Note: the PDK is modified. The flow below ran on ASAP7 with modified .lib files, in which the cells' delays, pin capacitances and power were randomly rescaled. The results are therefore not those of the original ASAP7. The other PDK files (.lef, .gds, wire RC) are unchanged.

<file path="config.mk">
export PLATFORM = asap7
export DESIGN_NAME = line_window_gen
export DESIGN_NICKNAME = d
export VERILOG_FILES = /design/src/rtl/line_window_gen.sv
export SDC_FILE = /design/constraint.sdc
export NUM_CORES = 1
export LEC_CHECK = 0
export BUFFER_PORTS_ARGS = -buffer_cell BUFx2_ASAP7_75t_R
export CORE_MARGIN = 1
export CORE_UTILIZATION = 60
export CORNER = TC
export CTS_CLUSTER_SIZE = 16
export DETAILED_ROUTE_END_ITERATION = 12
export PLACE_DENSITY = 0.82
export SYNTH_ARGS = -nofsm -noshare
export SYNTH_HDL_FRONTEND = slang
export SYNTH_SLANG_ARGS = --single-unit
export TC_NLDM_LIB_FILES = /design/modified/asap7sc7p5t_AO_RVT_TT_nldm_211120.lib /design/modified/asap7sc7p5t_INVBUF_RVT_TT_nldm_220122.lib /design/modified/asap7sc7p5t_OA_RVT_TT_nldm_211120.lib /design/modified/asap7sc7p5t_SIMPLE_RVT_TT_nldm_211120.lib /design/modified/asap7sc7p5t_SEQ_RVT_TT_nldm_220123.lib
</file>
<file path="constraint.sdc">
# times in ps, capacitances in fF
create_clock -name clk -period 266 [get_ports clk]
set_input_delay 53.2 -clock clk [delete_from_list [all_inputs] [get_ports clk]]
set_output_delay 53.2 -clock clk [all_outputs]
set_load 1 [all_outputs]
</file>
<file path="src/rtl/line_window_gen.sv">
`default_nettype none
// +-----------------------------------------------------------------------+
// | Module   : line_window_gen                                            |
// | Purpose  : sliding KxK window over a column stream, stride/row-wrap   |
// | Revision : 1.0  initial release                                       |
// +-----------------------------------------------------------------------+
module line_window_gen #(
  parameter int KER_SIZE = 3,
  parameter int BITWIDTH = 8,
  parameter int STRIDE   = 1,
  parameter int IMG_W    = 28,
  parameter int AW       = 8
) (
  input  logic                                  clk,
  input  logic                                  rstn,
  input  logic                                  flush,
  input  logic                                  in_valid,
  output logic                                  in_ready,
  input  logic [BITWIDTH*KER_SIZE-1:0]          in_col,
  output logic                                  out_valid,
  input  logic                                  out_ready,
  output logic [BITWIDTH*KER_SIZE*KER_SIZE-1:0] out_window,
  output logic [AW-1:0]                         out_x,
  output logic                                  out_last
);

  localparam int c_COL_W = BITWIDTH * KER_SIZE;
  localparam int c_PTR_W = $clog2(KER_SIZE);

  logic [c_COL_W-1:0]          r_col [KER_SIZE];
  logic [c_PTR_W-1:0]          r_wr_ptr;
  logic [AW-1:0]               r_col_cnt;
  logic [AW-1:0]               r_stride_cnt;
  logic [AW-1:0]               r_x_cnt;
  logic                        r_out_valid;
  logic [c_COL_W*KER_SIZE-1:0] r_out_window;
  logic [AW-1:0]               r_out_x;
  logic                        r_out_last;

  logic                        w_accept;
  logic                        w_filled;
  logic                        w_emit;
  logic                        w_wrap;
  logic                        w_last;
  logic [c_COL_W*KER_SIZE-1:0] w_window;

  assign in_ready = (!r_out_valid || out_ready) && !flush;
  assign w_accept = in_valid && in_ready;
  assign w_filled = r_col_cnt >= AW'(KER_SIZE - 1);
  assign w_emit   = w_accept && w_filled && (r_stride_cnt == '0);
  assign w_wrap   = r_col_cnt == AW'(IMG_W - 1);
  assign w_last   = ({1'b0, r_col_cnt} + (AW+1)'(STRIDE)) > (AW+1)'(IMG_W - 1);

  // Slot j (0 = oldest) reads column[wr_ptr+1+j mod K]; the newest slot is the live input.
  for (genvar j = 0; j < KER_SIZE - 1; j++) begin : g_win
    logic [c_PTR_W:0] w_idx_sum;
    logic [c_PTR_W:0] w_idx;
    assign w_idx_sum = {1'b0, r_wr_ptr} + (c_PTR_W+1)'(j + 1);
    assign w_idx     = (w_idx_sum >= (c_PTR_W+1)'(KER_SIZE)) ?
                       w_idx_sum - (c_PTR_W+1)'(KER_SIZE) : w_idx_sum;
    assign w_window[j*c_COL_W +: c_COL_W] = r_col[w_idx[c_PTR_W-1:0]];
  end
  assign w_window[(KER_SIZE-1)*c_COL_W +: c_COL_W] = in_col;

  always_ff @(posedge clk or negedge rstn) begin
    if (!rstn) begin
      for (int i = 0; i < KER_SIZE; i++) r_col[i] <= '0;
      r_wr_ptr     <= '0;
      r_col_cnt    <= '0;
      r_stride_cnt <= '0;
      r_x_cnt      <= '0;
      r_out_valid  <= 1'b0;
      r_out_window <= '0;
      r_out_x      <= '0;
      r_out_last   <= 1'b0;
    end else if (flush) begin
      r_wr_ptr     <= '0;
      r_col_cnt    <= '0;
      r_stride_cnt <= '0;
      r_x_cnt      <= '0;
      r_out_valid  <= 1'b0;
    end else begin
      if (w_accept) begin
        r_col[r_wr_ptr] <= in_col;
        r_wr_ptr <= (r_wr_ptr == c_PTR_W'(KER_SIZE - 1)) ? '0 : r_wr_ptr + 1'b1;
        if (w_wrap) begin
          r_col_cnt    <= '0;
          r_stride_cnt <= '0;
          r_x_cnt      <= '0;
        end else begin
          r_col_cnt <= r_col_cnt + 1'b1;
          if (w_filled)
            r_stride_cnt <= (r_stride_cnt == AW'(STRIDE - 1)) ? '0 : r_stride_cnt + 1'b1;
          if (w_emit)
            r_x_cnt <= r_x_cnt + 1'b1;
        end
      end
      if (w_emit) begin
        r_out_valid  <= 1'b1;
        r_out_window <= w_window;
        r_out_x      <= r_x_cnt;
        r_out_last   <= w_last;
      end else if (out_ready) begin
        r_out_valid  <= 1'b0;
      end
    end
  end

  assign out_valid  = r_out_valid;
  assign out_window = r_out_window;
  assign out_x      = r_out_x;
  assign out_last   = r_out_last;

endmodule
`default_nettype wire

</file>
<file path="asap7_excerpts/config.mk">
# Some lines of asap7/config.mk
# A value set with ?= is a default, which the design's own settings replace.
export DONT_USE_CELLS          = *x1p*_ASAP7* *xp*_ASAP7*
export DONT_USE_CELLS          += SDF* ICG*
export PLACE_DENSITY ?= 0.60
export MIN_ROUTING_LAYER       ?= M2
export MIN_CLK_ROUTING_LAYER   ?= M4
export MAX_ROUTING_LAYER       ?= M7
</file>
<file path="asap7_excerpts/tech.lef">
# Some lines of asap7/lef/asap7_tech_1x_201209.lef
LAYER M1
  TYPE ROUTING ;
  DIRECTION VERTICAL ;
  PITCH 0.036 ;
  WIDTH 0.018 ;
END M1
LAYER M2
  TYPE ROUTING ;
  DIRECTION HORIZONTAL ;
  WIDTH 0.018 ;
  PITCH 0.045 0.036 ;
END M2
LAYER M3
  TYPE ROUTING ;
  DIRECTION VERTICAL ;
  PITCH 0.036 ;
  WIDTH 0.018 ;
END M3
LAYER M4
  TYPE ROUTING ;
  DIRECTION HORIZONTAL ;
  PITCH 0.048 ;
  WIDTH 0.024 ;
END M4
LAYER M5
  TYPE ROUTING ;
  DIRECTION VERTICAL ;
  PITCH 0.048 ;
  WIDTH 0.024 ;
END M5
LAYER M6
  TYPE ROUTING ;
  DIRECTION HORIZONTAL ;
  PITCH 0.064 ;
  WIDTH 0.032 ;
END M6
LAYER M7
  TYPE ROUTING ;
  DIRECTION VERTICAL ;
  PITCH 0.064 ;
  WIDTH 0.032 ;
  TYPE ROUTING ;
  DIRECTION VERTICAL ;
END M7
# Some lines of asap7/lef/asap7sc7p5t_28_R_1x_220121a.lef
SITE asap7sc7p5t
  CLASS CORE ;
  SIZE 0.054 BY 0.270 ;
END asap7sc7p5t
</file>
<file path="asap7_excerpts/setRC.tcl">
# Some lines of asap7/setRC.tcl
# Resistance in kohm and capacitance in fF, per um of wire. Final timing uses extracted values instead.
set_layer_rc -layer M2 -resistance 4.62311E-02 -capacitance 1.84542E-01
set_layer_rc -layer M3 -resistance 3.63251E-02 -capacitance 1.53955E-01
set_layer_rc -layer M4 -resistance 2.03083E-02 -capacitance 1.89434E-01
set_layer_rc -layer M5 -resistance 1.93005E-02 -capacitance 1.71593E-01
set_layer_rc -layer M6 -resistance 1.18619E-02 -capacitance 1.76146E-01
set_layer_rc -layer M7 -resistance 1.25311E-02 -capacitance 1.47030E-01
set_wire_rc -signal -resistance 3.23151E-02 -capacitance 1.73323E-01
set_wire_rc -clock -resistance 5.13971E-02 -capacitance 1.44549E-01
</file>
<file path="asap7_excerpts/modified/cells.lib">
/* modified .lib (not the original values) */
/* An excerpt, not the whole library; the values are the modified ones that the flow read. It holds,
   for a selection of cell families, the type with the most total area after synthesis of run 1. It
   also covers part of the worst setup path after synthesis of run 1. Some of that path's arcs have
   their delay table, with only the index points near the path's slews and loads. Of an arc's
   conditions, only those that set its delay on the path are kept. Further tables are examples, with
   their first few index points only. All files have the units and conditions of the first. Other
   cells, attributes and tables are omitted. */
/* /design/modified/asap7sc7p5t_AO_RVT_TT_nldm_211120.lib (modified) */
library (asap7sc7p5t_AO_RVT_TT_nldm_211120) {
  delay_model : table_lookup;
  capacitive_load_unit (1,ff);
  leakage_power_unit : "1pW";
  time_unit : "1ps";
  voltage_unit : "1V";
  input_threshold_pct_fall : 50;
  input_threshold_pct_rise : 50;
  nom_voltage : 0.7;
  output_threshold_pct_fall : 50;
  output_threshold_pct_rise : 50;
  slew_lower_threshold_pct_fall : 10;
  slew_lower_threshold_pct_rise : 10;
  slew_upper_threshold_pct_fall : 90;
  slew_upper_threshold_pct_rise : 90;
  lu_table_template (delay_template_7x7_x1) {
    variable_1 : input_net_transition;
    variable_2 : total_output_net_capacitance;
  }
  power_lut_template (power_template_7x7_x1) {
    variable_1 : input_transition_time;
    variable_2 : total_output_net_capacitance;
  }
  cell (AO21x1_ASAP7_75t_R) {
    area : 0.08748;
    leakage_power () {
      value : 92.2131;
    }
    pin (Y) {
      direction : output;
      function : "(A1 * A2) + (B)";
      max_capacitance : 46.08;
      timing () {
        related_pin : "A1";
        timing_sense : positive_unate;
        timing_type : combinational;
        cell_rise (delay_template_7x7_x1) {
          index_1 ("5, 10");
          index_2 ("0.72, 1.44, 2.88");
          values ( \
            "9.76053, 11.6763, 15.1574", \
            "10.4091, 12.3239, 15.8018" \
          );
        }
      }
      internal_power () {
        related_pin : "B";
        when : "(!A1 * !A2)";
        rise_power (power_template_7x7_x1) {
          index_1 ("5, 10");
          index_2 ("0.72, 1.44, 2.88");
          values ( \
            "0.134426, 0.139818, 0.144232", \
            "0.128893, 0.13398, 0.138557" \
          );
        }
      }
    }
    pin (A1) {
      direction : input;
      capacitance : 0.656109;
    }
    pin (A2) {
      direction : input;
      capacitance : 0.672624;
    }
    pin (B) {
      direction : input;
      capacitance : 0.67347;
    }
  }
}
/* /design/modified/asap7sc7p5t_INVBUF_RVT_TT_nldm_220122.lib (modified) */
library (asap7sc7p5t_INVBUF_RVT_TT_nldm_211120) {
  lu_table_template (delay_template_7x7_x1) {
    variable_1 : input_net_transition;
    variable_2 : total_output_net_capacitance;
  }
  cell (BUFx2_ASAP7_75t_R) {
    area : 0.0729;
    leakage_power () {
      value : 106.412;
    }
    pin (Y) {
      direction : output;
      function : "A";
      max_capacitance : 92.16;
    }
    pin (A) {
      direction : input;
      capacitance : 0.528936;
    }
  }
  cell (BUFx3_ASAP7_75t_R) {
    area : 0.08748;
    pin (Y) {
      direction : output;
      function : "A";
      max_capacitance : 92.16;
      timing () {
        related_pin : "A";
        timing_sense : positive_unate;
        timing_type : combinational;
        cell_fall (delay_template_7x7_x1) {
          index_1 ("5, 10, 20");
          index_2 ("2.88, 5.76");
          values ( \
            "16.0367, 19.2316", \
            "17.4814, 20.6751", \
            "20.6009, 23.7769" \
          );
        }
      }
    }
    pin (A) {
      direction : input;
      capacitance : 0.623294;
    }
  }
  cell (BUFx6f_ASAP7_75t_R) {
    area : 0.1458;
    pin (Y) {
      direction : output;
      function : "A";
      max_capacitance : 184.32;
      timing () {
        related_pin : "A";
        timing_sense : positive_unate;
        timing_type : combinational;
        cell_fall (delay_template_7x7_x1) {
          index_1 ("10, 20");
          index_2 ("5.76, 11.52, 23.04");
          values ( \
            "16.9458, 20.1481, 25.8613", \
            "19.9571, 23.1597, 28.8594" \
          );
        }
      }
    }
    pin (A) {
      direction : input;
      capacitance : 1.19084;
    }
  }
  cell (INVx1_ASAP7_75t_R) {
    area : 0.04374;
    leakage_power () {
      value : 19.9519;
    }
    pin (Y) {
      direction : output;
      function : "!A";
      max_capacitance : 46.08;
      timing () {
        related_pin : "A";
        timing_sense : negative_unate;
        timing_type : combinational;
        cell_rise (delay_template_7x7_x1) {
          index_1 ("5, 10");
          index_2 ("0.72, 1.44, 2.88");
          values ( \
            "7.11436, 10.1365, 16.0428", \
            "8.96034, 11.9644, 17.8323" \
          );
        }
      }
    }
    pin (A) {
      direction : input;
      capacitance : 0.483544;
    }
  }
}
/* /design/modified/asap7sc7p5t_OA_RVT_TT_nldm_211120.lib (modified) */
library (asap7sc7p5t_OA_RVT_TT_nldm_211120) {
  lu_table_template (delay_template_7x7_x1) {
    variable_1 : input_net_transition;
    variable_2 : total_output_net_capacitance;
  }
  cell (OA21x2_ASAP7_75t_R) {
    area : 0.10206;
    leakage_power () {
      value : 80.0199;
    }
    pin (Y) {
      direction : output;
      function : "(A1 * B) + (A2 * B)";
      max_capacitance : 92.16;
    }
    pin (A1) {
      direction : input;
      capacitance : 0.576871;
    }
    pin (A2) {
      direction : input;
      capacitance : 0.608287;
    }
    pin (B) {
      direction : input;
      capacitance : 0.59556;
    }
  }
  cell (OAI21x1_ASAP7_75t_R) {
    area : 0.11664;
    pin (Y) {
      direction : output;
      function : "(!A1 * !A2) + (!B)";
      max_capacitance : 46.08;
      timing () {
        related_pin : "B";
        timing_sense : negative_unate;
        timing_type : combinational;
        when : "(!A1 * A2)";
        cell_rise (delay_template_7x7_x1) {
          index_1 ("5, 10, 20");
          index_2 ("0.72, 1.44, 2.88");
          values ( \
            "5.94253, 7.45546, 10.4614", \
            "7.67856, 9.31762, 12.2626", \
            "10.161, 12.3993, 16.0472" \
          );
        }
      }
    }
    pin (A1) {
      direction : input;
      capacitance : 1.1569;
    }
    pin (A2) {
      direction : input;
      capacitance : 0.990597;
    }
    pin (B) {
      direction : input;
      capacitance : 1.30072;
    }
  }
}
/* /design/modified/asap7sc7p5t_SIMPLE_RVT_TT_nldm_211120.lib (modified) */
library (asap7sc7p5t_SIMPLE_RVT_TT_nldm_211120) {
  lu_table_template (delay_template_7x7_x1) {
    variable_1 : input_net_transition;
    variable_2 : total_output_net_capacitance;
  }
  power_lut_template (power_template_7x7_x1) {
    variable_1 : input_transition_time;
    variable_2 : total_output_net_capacitance;
  }
  cell (AND2x2_ASAP7_75t_R) {
    area : 0.08748;
    leakage_power () {
      value : 65.9058;
    }
    pin (Y) {
      direction : output;
      function : "(A * B)";
      max_capacitance : 92.16;
      timing () {
        related_pin : "A";
        timing_sense : positive_unate;
        timing_type : combinational;
        cell_rise (delay_template_7x7_x1) {
          index_1 ("5, 10, 20");
          index_2 ("1.44, 2.88");
          values ( \
            "13.1465, 15.5707", \
            "13.9659, 16.3828", \
            "15.5278, 17.9405" \
          );
        }
      }
    }
    pin (A) {
      direction : input;
      capacitance : 0.410827;
    }
    pin (B) {
      direction : input;
      capacitance : 0.447374;
    }
  }
  cell (NAND2x1_ASAP7_75t_R) {
    area : 0.08748;
    leakage_power () {
      value : 50.1795;
    }
    pin (Y) {
      direction : output;
      function : "(!A) + (!B)";
      max_capacitance : 46.08;
      timing () {
        related_pin : "A";
        timing_sense : negative_unate;
        timing_type : combinational;
        cell_rise (delay_template_7x7_x1) {
          index_1 ("5, 10");
          index_2 ("0.72, 1.44");
          values ( \
            "7.47151, 9.60574", \
            "8.7066, 10.9109" \
          );
        }
      }
      internal_power () {
        related_pin : "B";
        rise_power (power_template_7x7_x1) {
          index_1 ("5, 10, 20");
          index_2 ("0.72, 1.44, 2.88");
          values ( \
            "0.190017, 0.197576, 0.203698", \
            "0.182542, 0.188464, 0.195314", \
            "0.175147, 0.179653, 0.186478" \
          );
        }
      }
    }
    pin (A) {
      direction : input;
      capacitance : 0.871361;
    }
    pin (B) {
      direction : input;
      capacitance : 0.871491;
    }
  }
  cell (NOR2x1_ASAP7_75t_R) {
    area : 0.08748;
    leakage_power () {
      value : 44.3139;
    }
    pin (Y) {
      direction : output;
      function : "(!A * !B)";
      max_capacitance : 46.08;
      timing () {
        related_pin : "A";
        timing_sense : negative_unate;
        timing_type : combinational;
        cell_fall (delay_template_7x7_x1) {
          index_1 ("10, 20, 40, 80");
          index_2 ("0.72, 1.44");
          values ( \
            "10.3746, 12.8198", \
            "13.5244, 16.2625", \
            "17.9281, 21.77", \
            "24.2415, 29.1144" \
          );
        }
      }
    }
    pin (A) {
      direction : input;
      capacitance : 0.831129;
    }
    pin (B) {
      direction : input;
      capacitance : 0.844259;
    }
  }
  cell (OR3x1_ASAP7_75t_R) {
    area : 0.08748;
    leakage_power () {
      value : 78.0413;
    }
    pin (Y) {
      direction : output;
      function : "(A) + (B) + (C)";
      max_capacitance : 46.08;
      timing () {
        related_pin : "B";
        timing_sense : positive_unate;
        timing_type : combinational;
        cell_fall (delay_template_7x7_x1) {
          index_1 ("5, 10, 20, 40");
          index_2 ("0.72, 1.44");
          values ( \
            "21.3956, 24.2028", \
            "22.2851, 25.0818", \
            "24.1536, 26.9515", \
            "27.6482, 30.4802" \
          );
        }
      }
    }
    pin (A) {
      direction : input;
      capacitance : 0.532358;
    }
    pin (B) {
      direction : input;
      capacitance : 0.497756;
    }
    pin (C) {
      direction : input;
      capacitance : 0.498013;
    }
  }
  cell (OR5x1_ASAP7_75t_R) {
    area : 0.11664;
    pin (Y) {
      direction : output;
      function : "(A) + (B) + (C) + (D) + (E)";
      max_capacitance : 46.08;
      timing () {
        related_pin : "D";
        timing_sense : positive_unate;
        timing_type : combinational;
        cell_fall (delay_template_7x7_x1) {
          index_1 ("5, 10, 20, 40");
          index_2 ("0.72, 1.44");
          values ( \
            "34.8588, 38.385", \
            "35.7442, 39.2883", \
            "37.3205, 40.8506", \
            "40.089, 43.6294" \
          );
        }
      }
    }
    pin (A) {
      direction : input;
      capacitance : 0.464995;
    }
    pin (B) {
      direction : input;
      capacitance : 0.4227;
    }
    pin (C) {
      direction : input;
      capacitance : 0.421205;
    }
    pin (D) {
      direction : input;
      capacitance : 0.421772;
    }
    pin (E) {
      direction : input;
      capacitance : 0.45535;
    }
  }
  cell (TIEHIx1_ASAP7_75t_R) {
    area : 0.04374;
    leakage_power () {
      value : 0.543636;
    }
    pin (H) {
      direction : output;
      function : "1";
    }
  }
  cell (XOR2x2_ASAP7_75t_R) {
    area : 0.16038;
    leakage_power () {
      value : 90.9321;
    }
    pin (Y) {
      direction : output;
      function : "(A * !B) + (!A * B)";
      max_capacitance : 92.16;
      timing () {
        related_pin : "A";
        timing_sense : positive_unate;
        timing_type : combinational;
        when : "!B";
        cell_rise (delay_template_7x7_x1) {
          index_1 ("5, 10");
          index_2 ("1.44, 2.88");
          values ( \
            "21.9495, 25.672", \
            "23.0989, 26.8189" \
          );
        }
      }
    }
    pin (A) {
      direction : input;
      capacitance : 0.828753;
    }
    pin (B) {
      direction : input;
      capacitance : 0.874828;
    }
  }
}
/* /design/modified/asap7sc7p5t_SEQ_RVT_TT_nldm_220123.lib (modified) */
library (asap7sc7p5t_SEQ_RVT_TT_nldm_220123) {
  lu_table_template (delay_template_7x7) {
    variable_1 : input_net_transition;
    variable_2 : total_output_net_capacitance;
  }
  power_lut_template (passive_power_template_7x1) {
    variable_1 : input_transition_time;
  }
  cell (DFFASRHQNx1_ASAP7_75t_R) {
    area : 0.37908;
    leakage_power () {
      value : 181.79;
    }
    pin (QN) {
      direction : output;
      function : "IQN";
      max_capacitance : 46.08;
      timing () {
        related_pin : "CLK";
        timing_sense : non_unate;
        timing_type : rising_edge;
        cell_rise (delay_template_7x7) {
          index_1 ("5, 10");
          index_2 ("1.44, 2.88, 5.76");
          values ( \
            "51.9548, 59.8015, 72.78", \
            "53.54, 61.392, 74.3713" \
          );
        }
      }
    }
    pin (CLK) {
      direction : input;
      capacitance : 0.495302;
      internal_power () {
        when : "(!D * !RESETN * !SETN * !QN)";
        rise_power (passive_power_template_7x1) {
          index_1 ("5, 10, 20");
          values ( \
            "0.248323, 0.24562, 0.241082" \
          );
        }
      }
    }
    pin (D) {
      direction : input;
      capacitance : 0.600997;
    }
    pin (RESETN) {
      direction : input;
      capacitance : 0.791575;
    }
    pin (SETN) {
      direction : input;
      capacitance : 1.15501;
    }
    ff (IQN,IQNN) {
      clear : "!SETN";
      clocked_on : "CLK";
      next_state : "!D";
      preset : "!RESETN";
    }
  }
}
</file>
The following results are with the modified .lib, not the original.
# After elaboration in Yosys (flattened, before gate mapping)
# Index checks and enable logic that the tools add are counted.
# totals
ff_bits	180
latch_bits	0
mem_bits_rw	0
romBits	0
inputBits	29
output_inout_bits	83
elab_cells	80
mem_count	0
# classes
add_sub_neg	9
multipliers	0
div_mod_pow	0
magnitude_cmp	8
eq_ne	2
shifts	0
muxes	29
bitwise	4
n_reduce_logical	17
# op_table
op	count
two-way mux 24 bit	5
binary-select mux 24 bit (select 2 bit)	2
two-way mux 8 bit	12
bitwise mux 72 bit	1
demux 24 bit (select 2 bit)	1
adder 8 x 1 -> 8 bit, second input constant	3
two-way mux 2 bit	5
adder 8 x 1 -> 9 bit, second input constant	1
>= comparator 3 bit, second input constant	3
greater-than comparator 9 x 5 -> 1 bit, second input constant	1
inverter 2 -> 3 bit	3
nonzero test 3 bit	3
equality test 8 x 5 -> 1 bit, second input constant	1
>= comparator 8 x 2 -> 1 bit, second input constant	1
zero test 8 bit	1
AND reduction 2 bit	4
>= comparator 3 x 2 -> 1 bit, second input constant	2
logical AND 1 bit	5
subtractor 2 bit, second input constant	2
adder 2 x 1 -> 3 bit, second input constant	1
adder 2 x 2 -> 3 bit, second input constant	1
< comparator 3 x 1 -> 1 bit, second input constant	1
two-way mux 1 bit	3
adder 2 x 1 -> 2 bit, second input constant	1
other kinds (5)	6

# Longest topological paths before layout
# Gate-level depths: netlist of run 1.
# logic_depth
depth_word	10
mapped_depth	8

# Worst setup path after synthesis of run 1
# No wires, ideal clock.
# synth_timing
path_type	register to register
startpoint	reg r_out_valid (netlist: out_valid)
endpoint	reg r_x_cnt[2]
setup_time_ps	26.0
arrival_time_ps	204.9
path_slack_ps	35.1
stages_incl_launch_ff	8
n_path_buf	2
synth_period_minus_slack_ps	230.9
cell_sequence	DFFASRHQNx1 > NOR2x1 > OR3x1 > BUFx3 > OR3x1 > BUFx6f > OR5x1 > OAI21x1
# synth_via
elab_chain_cells	8
# synth_lines
item	line_no	text
start, declared	35	logic r_out_valid;
start signal, assigned	72	r_out_valid <= 1'b0;
start signal, assigned	81	r_out_valid <= 1'b0;
start signal, assigned	99	r_out_valid <= 1'b1;
zero test 1 bit *	47	assign in_ready = (!r_out_valid || out_ready) && !flush;
logical OR 1 bit *	47	
logical AND 1 bit *	47	
logical AND 1 bit *	48	assign w_accept = in_valid && in_ready;
logical AND 1 bit (2 in series)	50	assign w_emit = w_accept && w_filled && (r_stride_cnt == '0);
nonzero test 3 bit (no source line)	--	
AND reduction 2 bit (no source line) *	--	
end signal, assigned	95	r_x_cnt <= r_x_cnt + 1'b1;
end, declared	34	logic [AW-1:0] r_x_cnt;
# Every way passes the cells marked *; elsewhere a longest branch is shown, timed or not.
# A chain may end at the register's enable or synchronous reset.

# Worst setup path in the final report of run 1
# layout_timing
startpoint	reg r_col_cnt[7]
endpoint	reg r_out_window[2] (netlist: out_window[2])
# layout_via
elab_chain_cells	4
# layout_lines
item	line_no	text
start, declared	32	logic [AW-1:0] r_col_cnt;
start signal, assigned	91	r_col_cnt <= r_col_cnt + 1'b1;
>= comparator 8 x 2 -> 1 bit	49	assign w_filled = r_col_cnt >= AW'(KER_SIZE - 1);
logical AND 1 bit (2 in series)	50	
AND reduction 2 bit (no source line)	--	
end signal, assigned	100	r_out_window <= w_window;
end, declared	36	logic [c_COL_W*KER_SIZE-1:0] r_out_window;
# No other way between the ends.

# Use of the excerpt's cells after synthesis of run 1
# synth_cells_by_type
cell_type	count	area_um2
DFFASRHQNx1	180	68.234
AO21x1	136	11.897
NAND2x1	134	11.722
OA21x2	86	8.777
NOR2x1	80	6.998
INVx1	120	5.249
BUFx2	39	2.843
BUFx6f	19	2.770
AND2x2	31	2.712
OAI21x1	13	1.516
OR3x1	14	1.225
OR5x1	6	0.700
XOR2x2	4	0.642
BUFx3	7	0.612
TIEHIx1	1	0.044
types not in the excerpt (14)	109	12.495
total	979	138.437

# Cell delays on the worst setup path before layout of run 1
# No wires, ideal clock.
# synth_path_start
path_type	register to register
launch_clk_at_ps	0.0
# synth_arcs
cell_type	arc	edge_in_out	input_transition_ps	fanout	load_fF	arc_delay_ps	out_arrival_ps
DFFASRHQNx1	CLK -> QN	rise -> rise	0.0	3	1.73	51.9	51.9
NOR2x1	A -> Y	rise -> fall	26.6	2	1.11	16.6	68.6
OR3x1	C -> Y	fall -> fall	16.8	1	0.62	23.4	92.0
BUFx3	A -> Y	fall -> fall	8.8	8	4.97	19.5	111.5
OR3x1	B -> Y	fall -> fall	13.4	1	1.19	24.8	136.2
BUFx6f	A -> Y	fall -> fall	11.8	10	11.09	20.5	156.7
OR5x1	D -> Y	fall -> fall	14.7	1	1.30	39.3	196.0
OAI21x1	B -> Y	fall -> rise	16.2	1	0.60	8.9	204.9
# synth_path_end
arrival_time_ps	204.9
required_ps	240.0
path_slack_ps	35.1

The following results are with the modified .lib, not the original.
==> flow_summary.ini, run 1 <==
[status]
outcome = complete, no violations

[grt]
grt-ovfl-total = 0
grt_max_degree = 52
grt_pass1_vias = 8690
grt_pass1_wl_mm = 4.23
track_usage_pct = 10.7

[clock_tree]
clk_root_buffer_cell = BUFx4
path_clk_slew_ps = 16
h-tree-depth = 4
insertion_delay_ps = 74
cts_tree = done
clk_path_buf_depth = 2
clock-sinks = 180
cts_inserted_buffers = 17

[drt]
num_vias = 9504
antenna_left = 0
first_pass_iters = 4
via_per_inst = 6.74
post_drt_wl_per_cell_um = 1.82
routed_wl_mm = 2.56
drt_iter0_drc = 296
drc = 0

[cells_and_area]
fillers = 1150
most-common-layout-cells = DFFASRHQNx1 (180), TIEHIx1 (180), AO21x1 (136), BUFx2 (136), NAND2x1 (134)
drive_above_1_share_pct = 29.8
multi_input_area_um2 = 58.5
seq_area_um2 = 68.2
n_antenna_cell = 0
nets = 1316
areaGrowthSynthToFinish_pct = 18.3
final_util_pct = 72.9

[setup_path]
slowest_delay_ps = 62
path_buf_inv = 1
r2r_cells = 5
crit_chain = AND4x1 > AND4x1 > OR3x1 > BUFx6f > OA21x2
slowest_stage = DFFASRHQNx1
crit_required_ps = 319
startpoint_type = flop
crit_fanout = 35
reg2reg_slack_ps = 20
worst-path-stages = 5
crit_top_cell = AND4x1
crit_family = simple AND/OR/NAND/NOR gates
arrival_ps = 300
reg2reg_from = r_col_cnt[7]$_DFFE_PN0P_
startpoint = r_col_cnt[7]$_DFFE_PN0P_
critPathCaptureType = flop
crit_type = reg -> reg
r2r-end = out_window[2]$_DFFE_PN0P_
crit_end = out_window[2]$_DFFE_PN0P_

[die]
coreArea_um2 = 225
die_h_um = 17.2
start_util_pct = 61.7
die_area_um2 = 295
num_io_pins = 112
dieWidth_um = 17.2
rows = 55

[pwr]
power_density_nw_per_um2 = 21000
leakagePower_nw = 68.6
vdd_drop_max_uv = 7190

[logic_synthesis]
seq_area_frac_synth_pct = 49.3
dominantRegCellSynth = DFFASRHQNx1
synth_cells = 979
synth_cell_type_count = 29
synth-seq-cells = 180
synth.avg_cell_area_um2 = 0.141
synthArstFlopShare_pct = 100
syn-cell-area_um2 = 138
synth_warnings = 1

[timing]
maxSlewViolCount = 0
skew_ps = 5.78
setup_viol = 0
worstMarginPinSlew_ps = 167
period_share_pct = 92.6
hold_violations = 0
max_slew_margin_pct = 47.8
period_minus_slack_ps = 246
rsz0062_at_grt = no
fmax_mhz = 4060
fin_setup_tns_ps = 0

[placed_design]
gp_congestion = 0.585
dpl.hpwl_mm = 1.84
portBuffers = 111

[flow_run]
drv_cap = 0

[hold_path]
min_path_type = in -> reg
## routing by layer
metal  global-route usage (%)  vias up  wire length [um]
M7                          0        -                 0
M6                          0        0                 0
M5                       2.28        0                53
M4                       2.52       61               286
M3                       20.0      608              1210
M2                       28.3     5203              1010
M1                          -     3632                 -
## cell usage after synthesis, types with 4 or more instances
cell,instances,area (um^2)
DFFASRHQNx1,180,68.2
AO21x1,136,11.9
NAND2x1,134,11.7
INVx1,120,5.25
OA21x2,86,8.78
NOR2x1,80,7.00
OA211x2,51,5.95
BUFx2,39,2.84
AND2x2,31,2.71
AOI21x1,27,3.15
BUFx6f,19,2.77
OR3x1,14,1.22
OAI21x1,13,1.52
AND3x1,10,0.875
BUFx3,7,0.612
OR5x1,6,0.700
AND4x1,5,0.510
OR4x1,4,0.408
XOR2x2,4,0.642
## kinds of logic (layout without fill, tap and decap cells)
family                 after synthesis  after routing  share of synthesized area [%]
other                                1            180                         0.0316
AND/OR/NAND/NOR                    292            292                           18.9
buffers and inverters              187            329                           8.44
flip-flops                         180            180                           49.3
AO/OA/AOI/OAI                      315            315                           22.9
XOR/XNOR                             4              4                          0.463
## through the flow
| stage | hold slack (ps) | setup slack [ps] | cell area, um^2 | total power, mW | cells |
|---|---|---|---|---|---|
| CTS | 0.715 | 23.8 | 164 | 3.44 | 1408 |
| floorplan | 33.7 | 35.1 | 146 | 2.45 | 1158 |
| detailed placement | 50.8 | 25.7 | 155 | 2.79 | 1352 |
| global placement | 50.8 | 28.6 | 155 | 2.77 | 1352 |
| finish | 6.44 | 19.7 | 164 | 3.43 | 1410 |
| global route | 3.73 | 15.1 | 164 | 3.55 | 1410 |
## layout make-up
cell class                      instances  share of cell area, %
Sequential cell                       180                   41.7
Multi-Input combinational cell        611                   35.7
Timing Repair Buffer                  176                   8.63
Tie cell                              180                   4.81
Inverter                              121                   3.29
Clock buffer                           18                   2.13
Tap cell                              110                   1.96
Clock inverter                         14                   1.82
## what timing repair did
item,in CTS,in global routing
gates resized for setup,0,0
hold endpoints to repair,72,2
hold buffers,24,2
setup buffers,0,0
setup endpoints to repair,0,0
## worst min path at each step
stage	startpoint	end	slack, ps	cells past startpoint
floorplan	rstn	out_last$_DFFE_PN0P_	34	0
global placement	out_last$_DFFE_PN0P_	out_last$_DFFE_PN0P_	51	1
detailed placement	out_last$_DFFE_PN0P_	out_last$_DFFE_PN0P_	51	1
CTS	flush	out_valid$_DFFE_PN0P_	0.7	2
global route	out_ready	out_valid$_DFFE_PN0P_	4	3
finish	out_ready	out_valid$_DFFE_PN0P_	6	3
## report_power, final
group / switching, mW / internal [mW] / total, mW
clock: 0.330 / 0.321 / 0.651
combinational: 0.570 / 0.851 / 1.42
sequential: 0.255 / 1.11 / 1.36
total: 1.16 / 2.28 / 3.43
## flip-flops by register name, summed over array words and instances, names as in the netlist
| signal | count |
|---|---|
| r_stride_cnt | 8 |
| r_col_cnt | 8 |
| out_x | 8 |
| out_valid | 1 |
| out_window | 72 |
| out_last | 1 |
| r_x_cnt | 8 |
| r_col | 72 |
| r_wr_ptr | 2 |
## worst reg2reg max path, delay by kind of cell (launching register included)
kind	cells	stage delay [ps]
AOI/OAI and AO/OA	1	45
DFF	1	62
buffers and inverters	1	31
and+or+nand+nor	3	89
Power figures use the tool's default switching activity.
==> run 2: changes to the inputs <==
--- a/config.mk
+++ b/config.mk
@@ -12,6 +12,7 @@
 export CTS_CLUSTER_SIZE = 16
 export DETAILED_ROUTE_END_ITERATION = 12
 export PLACE_DENSITY = 0.82
+export SETUP_SLACK_MARGIN = 40.0
 export SYNTH_ARGS = -nofsm -noshare
 export SYNTH_HDL_FRONTEND = slang
 export SYNTH_SLANG_ARGS = --single-unit
The following results are with the modified .lib, not the original.
==> flow_summary.ini, run 2 (synthesis gave the netlist of run 1 again) <==
[die]
rows = 55
die_h_um = 17.2
num_io_pins = 112
die_area_um2 = 295
coreArea_um2 = 225
start_util_pct = 61.7
dieWidth_um = 17.2

[placed_design]
dpl.hpwl_mm = 1.80
portBuffers = 111
dpl_cell_area_um2 = 155
dp_cells = 1346
dp_slack_ps = 23.8
gp_congestion = 0.558

[timing]
setup_slack_ps = 24.3
max_slew_margin_pct = 64.3
period_minus_slack_ps = 242
worstMarginPinSlew_ps = 114
skew_ps = 5.48
fin_setup_tns_ps = 0
period_share_pct = 90.9
maxSlewViolCount = 0
setup_viol = 0
rsz0062_at_grt = yes
whs_ps = 2.99
hold_violations = 0
fmax_mhz = 4140

[pwr]
power_density_nw_per_um2 = 21000
power.switching_mw = 1.17
power.share.sequential_pct = 38.4
intPower_mw = 2.37
power_frac_clock_pct = 20.3
vdd_drop_max_uv = 7830
swShare_pct = 33.1
combPwrFrac_pct = 41.3
leakagePower_nw = 78.3
power_mw = 3.55

[setup_path]
r2r_cells = 6
reg2reg_slack_ps = 24
critPathCaptureType = flop
startpoint = out_valid$_DFFE_PN0P_
crit_required_ps = 329
r2r-end = out_window[32]$_DFFE_PN0P_
crit_type = reg -> reg
crit_fanout = 33
reg2reg_from = out_valid$_DFFE_PN0P_
arrival_ps = 305
startpoint_type = flop

[clock_tree]
clk_path_buf_depth = 2
insertion_delay_ps = 71
clock-sinks = 180
cts_inserted_buffers = 17
clk_root_buffer_cell = BUFx4
path_clk_slew_ps = 17
h-tree-depth = 4
cts_tree = done

[grt]
grt_pass1_vias = 8763
use_m4_pct = 2.72
grt-ovfl-total = 0
grt_max_degree = 75
m3_usage_pct = 20.8
track_usage_pct = 11.1
grt_pass1_wl_mm = 4.37
busiest_layer = M2
grt_use_m2_pct = 28.9

[drt]
drc = 0
post_drt_wl_per_cell_um = 1.93
first_pass_iters = 4
antenna_left = 0
routed_wl_mm = 2.79
drt_iter0_drc = 235
via_per_inst = 6.92
num_vias = 9988

[cells_and_area]
stdcell_count = 1443
most-common-layout-cells = DFFASRHQNx1 (180), TIEHIx1 (180), AO21x1 (136), BUFx2 (135), NAND2x1 (132)
nets = 1350
final_util_pct = 75.3
drive_above_1_share_pct = 32.0
fin_area_um2 = 169
n_antenna_cell = 0
areaGrowthSynthToFinish_pct = 22.1

[status]
outcome = complete, no violations

[flow_run]
drv_cap = 0

[hold_path]
min_path_type = in -> async
## run 2: layout make-up
type	count	area, um^2
tap	110	3.21
sequential	180	68.2
clock inverter	12	2.48
tie	180	7.87
clock buffer	19	4.24
timing repair buffer	209	18.7
multi-input combinational	612	58.9
inverter	121	5.38
fill	1085	55.5
## run 2: timing repair
item,4_1_cts,5_1_grt
setup buffers,17,18
resized for setup,24,31
hold buffers,25,1
pin swaps,8,13
setup endpoints to repair,95,166
endpoints found under the hold margin,97,3
gates cloned,1,4
## run 2: worst max-delay path by stage
stage,slack (ps),end,depth (start not counted)
after floorplan,42,r_x_cnt[4]$_DFFE_PN0P_,6
after global placement,25,out_window[50]$_DFFE_PN0P_,7
after detailed placement,24,out_window[50]$_DFFE_PN0P_,7
after CTS,29,in_ready,3
after global routing,21,out_window[8]$_DFFE_PN0P_,6
final,24,out_window[32]$_DFFE_PN0P_,6
## run 2: metal layers
layer / part of all wire [%] / vias to the layer above / routed length [um]
M2: 36 / 5455 / 1010
M5: 2.0 / 0 / 55
M6: 0 / 0 / 0
M4: 12 / 68 / 347
M3: 49 / 765 / 1380
M1: - / 3700 / -
M7: 0 / - / 0
## run 2: power by group through the flow
stage          Clock (mW)  Combinational [mW]  Sequential (mW)
6_report            0.718                1.47             1.36
4_1_cts             0.721                1.44             1.36
5_1_grt             0.745                1.54             1.38
2_1_floorplan           0                1.12             1.33
3_3_place_gp            0                1.39             1.37
3_5_place_dp            0                1.41             1.37
## run 2: critical path, stage by stage, from the launching register on
cell	delay, ps
DFFASRHQNx1	60
NOR2x1	16
OR3x1	31
BUFx3	20
OR3x2	42
BUFx12f	27
OA21x2	28
==> run 3: changes to the inputs <==
--- a/config.mk
+++ b/config.mk
@@ -5,6 +5,7 @@
 export SDC_FILE = /design/constraint.sdc
 export NUM_CORES = 1
 export LEC_CHECK = 0
+export ABC_AREA = 1
 export BUFFER_PORTS_ARGS = -buffer_cell BUFx2_ASAP7_75t_R
 export CORE_MARGIN = 1
 export CORE_UTILIZATION = 60
@@ -13,6 +14,7 @@
 export DETAILED_ROUTE_END_ITERATION = 12
 export PLACE_DENSITY = 0.82
 export SETUP_SLACK_MARGIN = 40.0
+export SLEW_MARGIN = 20
 export SYNTH_ARGS = -nofsm -noshare
 export SYNTH_HDL_FRONTEND = slang
 export SYNTH_SLANG_ARGS = --single-unit
The following results are with the modified .lib, not the original.
==> flow_summary.ini, run 3 <==
[logic_synthesis]
dominantRegCellSynth = DFFASRHQNx1
synth_warnings = 1
synth_top_cells_by_area = DFFASRHQNx1 (50%), AO21x1 (8.0%), AND3x1 (6.8%), AOI21x1 (6.7%), INVx1 (5.1%)
synth_most_common_cell = DFFASRHQNx1
syn-cell-area_um2 = 137
synth_top_cell_by_area = DFFASRHQNx1
synth_top_area_share_pct = 49.7
synthArstFlopShare_pct = 100
synth.avg_cell_area_um2 = 0.144
synthTopCellsByCount = DFFASRHQNx1 (180), INVx1 (160), AO21x1 (126)
seq_area_frac_synth_pct = 49.7
synth_cells = 957
synth_cell_type_count = 30
synth-seq-cells = 180

[drt]
drt-m2-wl_um = 923
num_vias = 9704
wl_m4_um = 323
via_per_inst = 6.91
first_pass_iters = 4
wl_m3_mm = 1.45
drt_iter0_drc = 269
antenna_left = 0
drc = 0
post_drt_wl_per_cell_um = 1.97
routed_wl_mm = 2.77

[placed_design]
dpl.hpwl_mm = 1.87
portBuffers = 111
dpl_cell_area_um2 = 155
dp_slack_ps = 17.5
gp_congestion = 0.587

[die]
die_h_um = 17.1
die_area_um2 = 294
start_util_pct = 61.4
coreArea_um2 = 224
dieWidth_um = 17.1
num_io_pins = 112
rows = 55

[setup_path]
slowest_stage = DFFASRHQNx1
slowest_delay_ps = 56
crit_family = flip-flops
crit_end = out_window[28]$_DFFE_PN0P_
startpoint_type = flop
r2r-end = out_window[28]$_DFFE_PN0P_
reg2reg_slack_ps = 41
worst-path-stages = 8
crit_required_ps = 319
critPathCaptureType = flop
crit_type = reg -> reg
crit_fanout = 73
arrival_ps = 278
crit_top_cell = AOI21x1
startpoint = out_valid$_DFFE_PN0P_
r2r_cells = 8
path_buf_inv = 2
crit_chain = INVx3 > AOI21x1 > NAND2x1 > AOI21x1 > NAND2x2 > BUFx24 > AND2x2 > AOI21x1
reg2reg_from = out_valid$_DFFE_PN0P_

[flow_run]
drv_cap = 0

[clock_tree]
clk_path_buf_depth = 2
cts_tree = done
h-tree-depth = 4
path_clk_slew_ps = 17
insertion_delay_ps = 71
clk_root_buffer_cell = BUFx4
cts_inserted_buffers = 17
clock-sinks = 180

[timing]
setup_viol = 0
fmax_mhz = 4440
fin_setup_tns_ps = 0
setup_slack_ps = 40.5
max_slew_margin_pct = 46.2
worstMarginPinSlew_ps = 172
period_minus_slack_ps = 225
hold_violations = 0
period_share_pct = 84.8
maxSlewViolCount = 0
skew_ps = 5.06
rsz0062_at_grt = yes

[pwr]
power.switching_mw = 1.14
combPwrFrac_pct = 41.2
leakagePower_nw = 72.9
power_frac_clock_pct = 23.4
swShare_pct = 34.0
intPower_mw = 2.22
power_density_nw_per_um2 = 20300
power.share.sequential_pct = 35.4
vdd_drop_max_uv = 7230

[grt]
track_usage_pct = 11.6
grt-ovfl-total = 0
grt_pass1_vias = 9125
grt_max_degree = 79
grt_pass1_wl_mm = 4.50

[cells_and_area]
areaGrowthSynthToFinish_pct = 20.9
nets = 1311
n_antenna_cell = 0
final_util_pct = 74.2
drive_above_1_share_pct = 22.9
fin_area_um2 = 166
most-common-layout-cells = DFFASRHQNx1 (180), TIEHIx1 (180), INVx1 (162), BUFx2 (136), AO21x1 (126)

[hold_path]
min_path_type = in -> reg

[status]
outcome = complete, no violations
run 3: worst min path at each step:
stage | startpoint | to | slack, ps | depth (start not counted)
after CTS | rstn | r_x_cnt[4]$_DFFE_PN0P_ | 2 | 2
after global routing | out_ready | out_valid$_DFFE_PN0P_ | 2 | 3
after floorplan | rstn | out_last$_DFFE_PN0P_ | 34 | 0
after global placement | out_window[2]$_DFFE_PN0P_ | out_window[2]$_DFFE_PN0P_ | 55 | 2
final | out_ready | out_valid$_DFFE_PN0P_ | 6 | 3
after detailed placement | out_window[10]$_DFFE_PN0P_ | out_window[10]$_DFFE_PN0P_ | 55 | 2
run 3: cell type report:
class	count	area [um^2]
sequential	180	68.2
fill	1079	57.7
multi-input combinational	552	57.1
timing repair buffer	184	15.1
tie	180	7.87
inverter	167	7.54
clock buffer	23	5.35
tap	110	3.21
clock inverter	9	1.62
run 3: power by group through the flow:
| stage | clock network, mW | logic [mW] | registers, mW |
|---|---|---|---|
| 2_1_floorplan | 0 | 1.03 | 1.18 |
| 3_3_place_gp | 0 | 1.33 | 1.20 |
| 3_5_place_dp | 0 | 1.35 | 1.20 |
| 4_1_cts | 0.790 | 1.37 | 1.19 |
| 5_1_grt | 0.809 | 1.45 | 1.21 |
| 6_report | 0.789 | 1.39 | 1.19 |
run 3: per-layer routing:
metal	GRT usage (%)	vias up	part of all wire [%]
M1	-	3600	-
M4	2.40	85	12
M7	0	-	0
M2	26.7	5299	33
M6	0	0	0
M3	24.7	718	52
M5	2.81	2	2.6
run 3: worst min-delay path: stages:
cell and delay, ps:
BUFx2 11, INVx1 11, AO32x1 16
run 3: cells by family after synthesis:
family	after synthesis	synth area share (%)
DFF	180	49.7
other	1	0.0318
xor gates and xnor gates	6	0.700
AOI/OAI and AO/OA	268	22.4
buffers and inverters	224	9.02
and+or+nand+nor	278	18.2
run 3: stage by stage:
stage / hold slack [ps] / total power [mW] / std cells
2_1_floorplan: 33.7 / 2.22 / 1136
3_3_place_gp: 54.7 / 2.53 / 1331
3_5_place_dp: 54.9 / 2.55 / 1331
4_1_cts: 1.93 / 3.35 / 1400
5_1_grt: 1.85 / 3.47 / 1405
6_report: 6.13 / 3.37 / 1405
run 3: timing repair:
item | CTS | global route
pin swaps | 2 | 0
gates resized for setup | 5 | 10
hold endpoints to repair | 47 | 2
setup buffers | 11 | 4
setup endpoints to repair | 55 | 53
hold buffers | 26 | 1
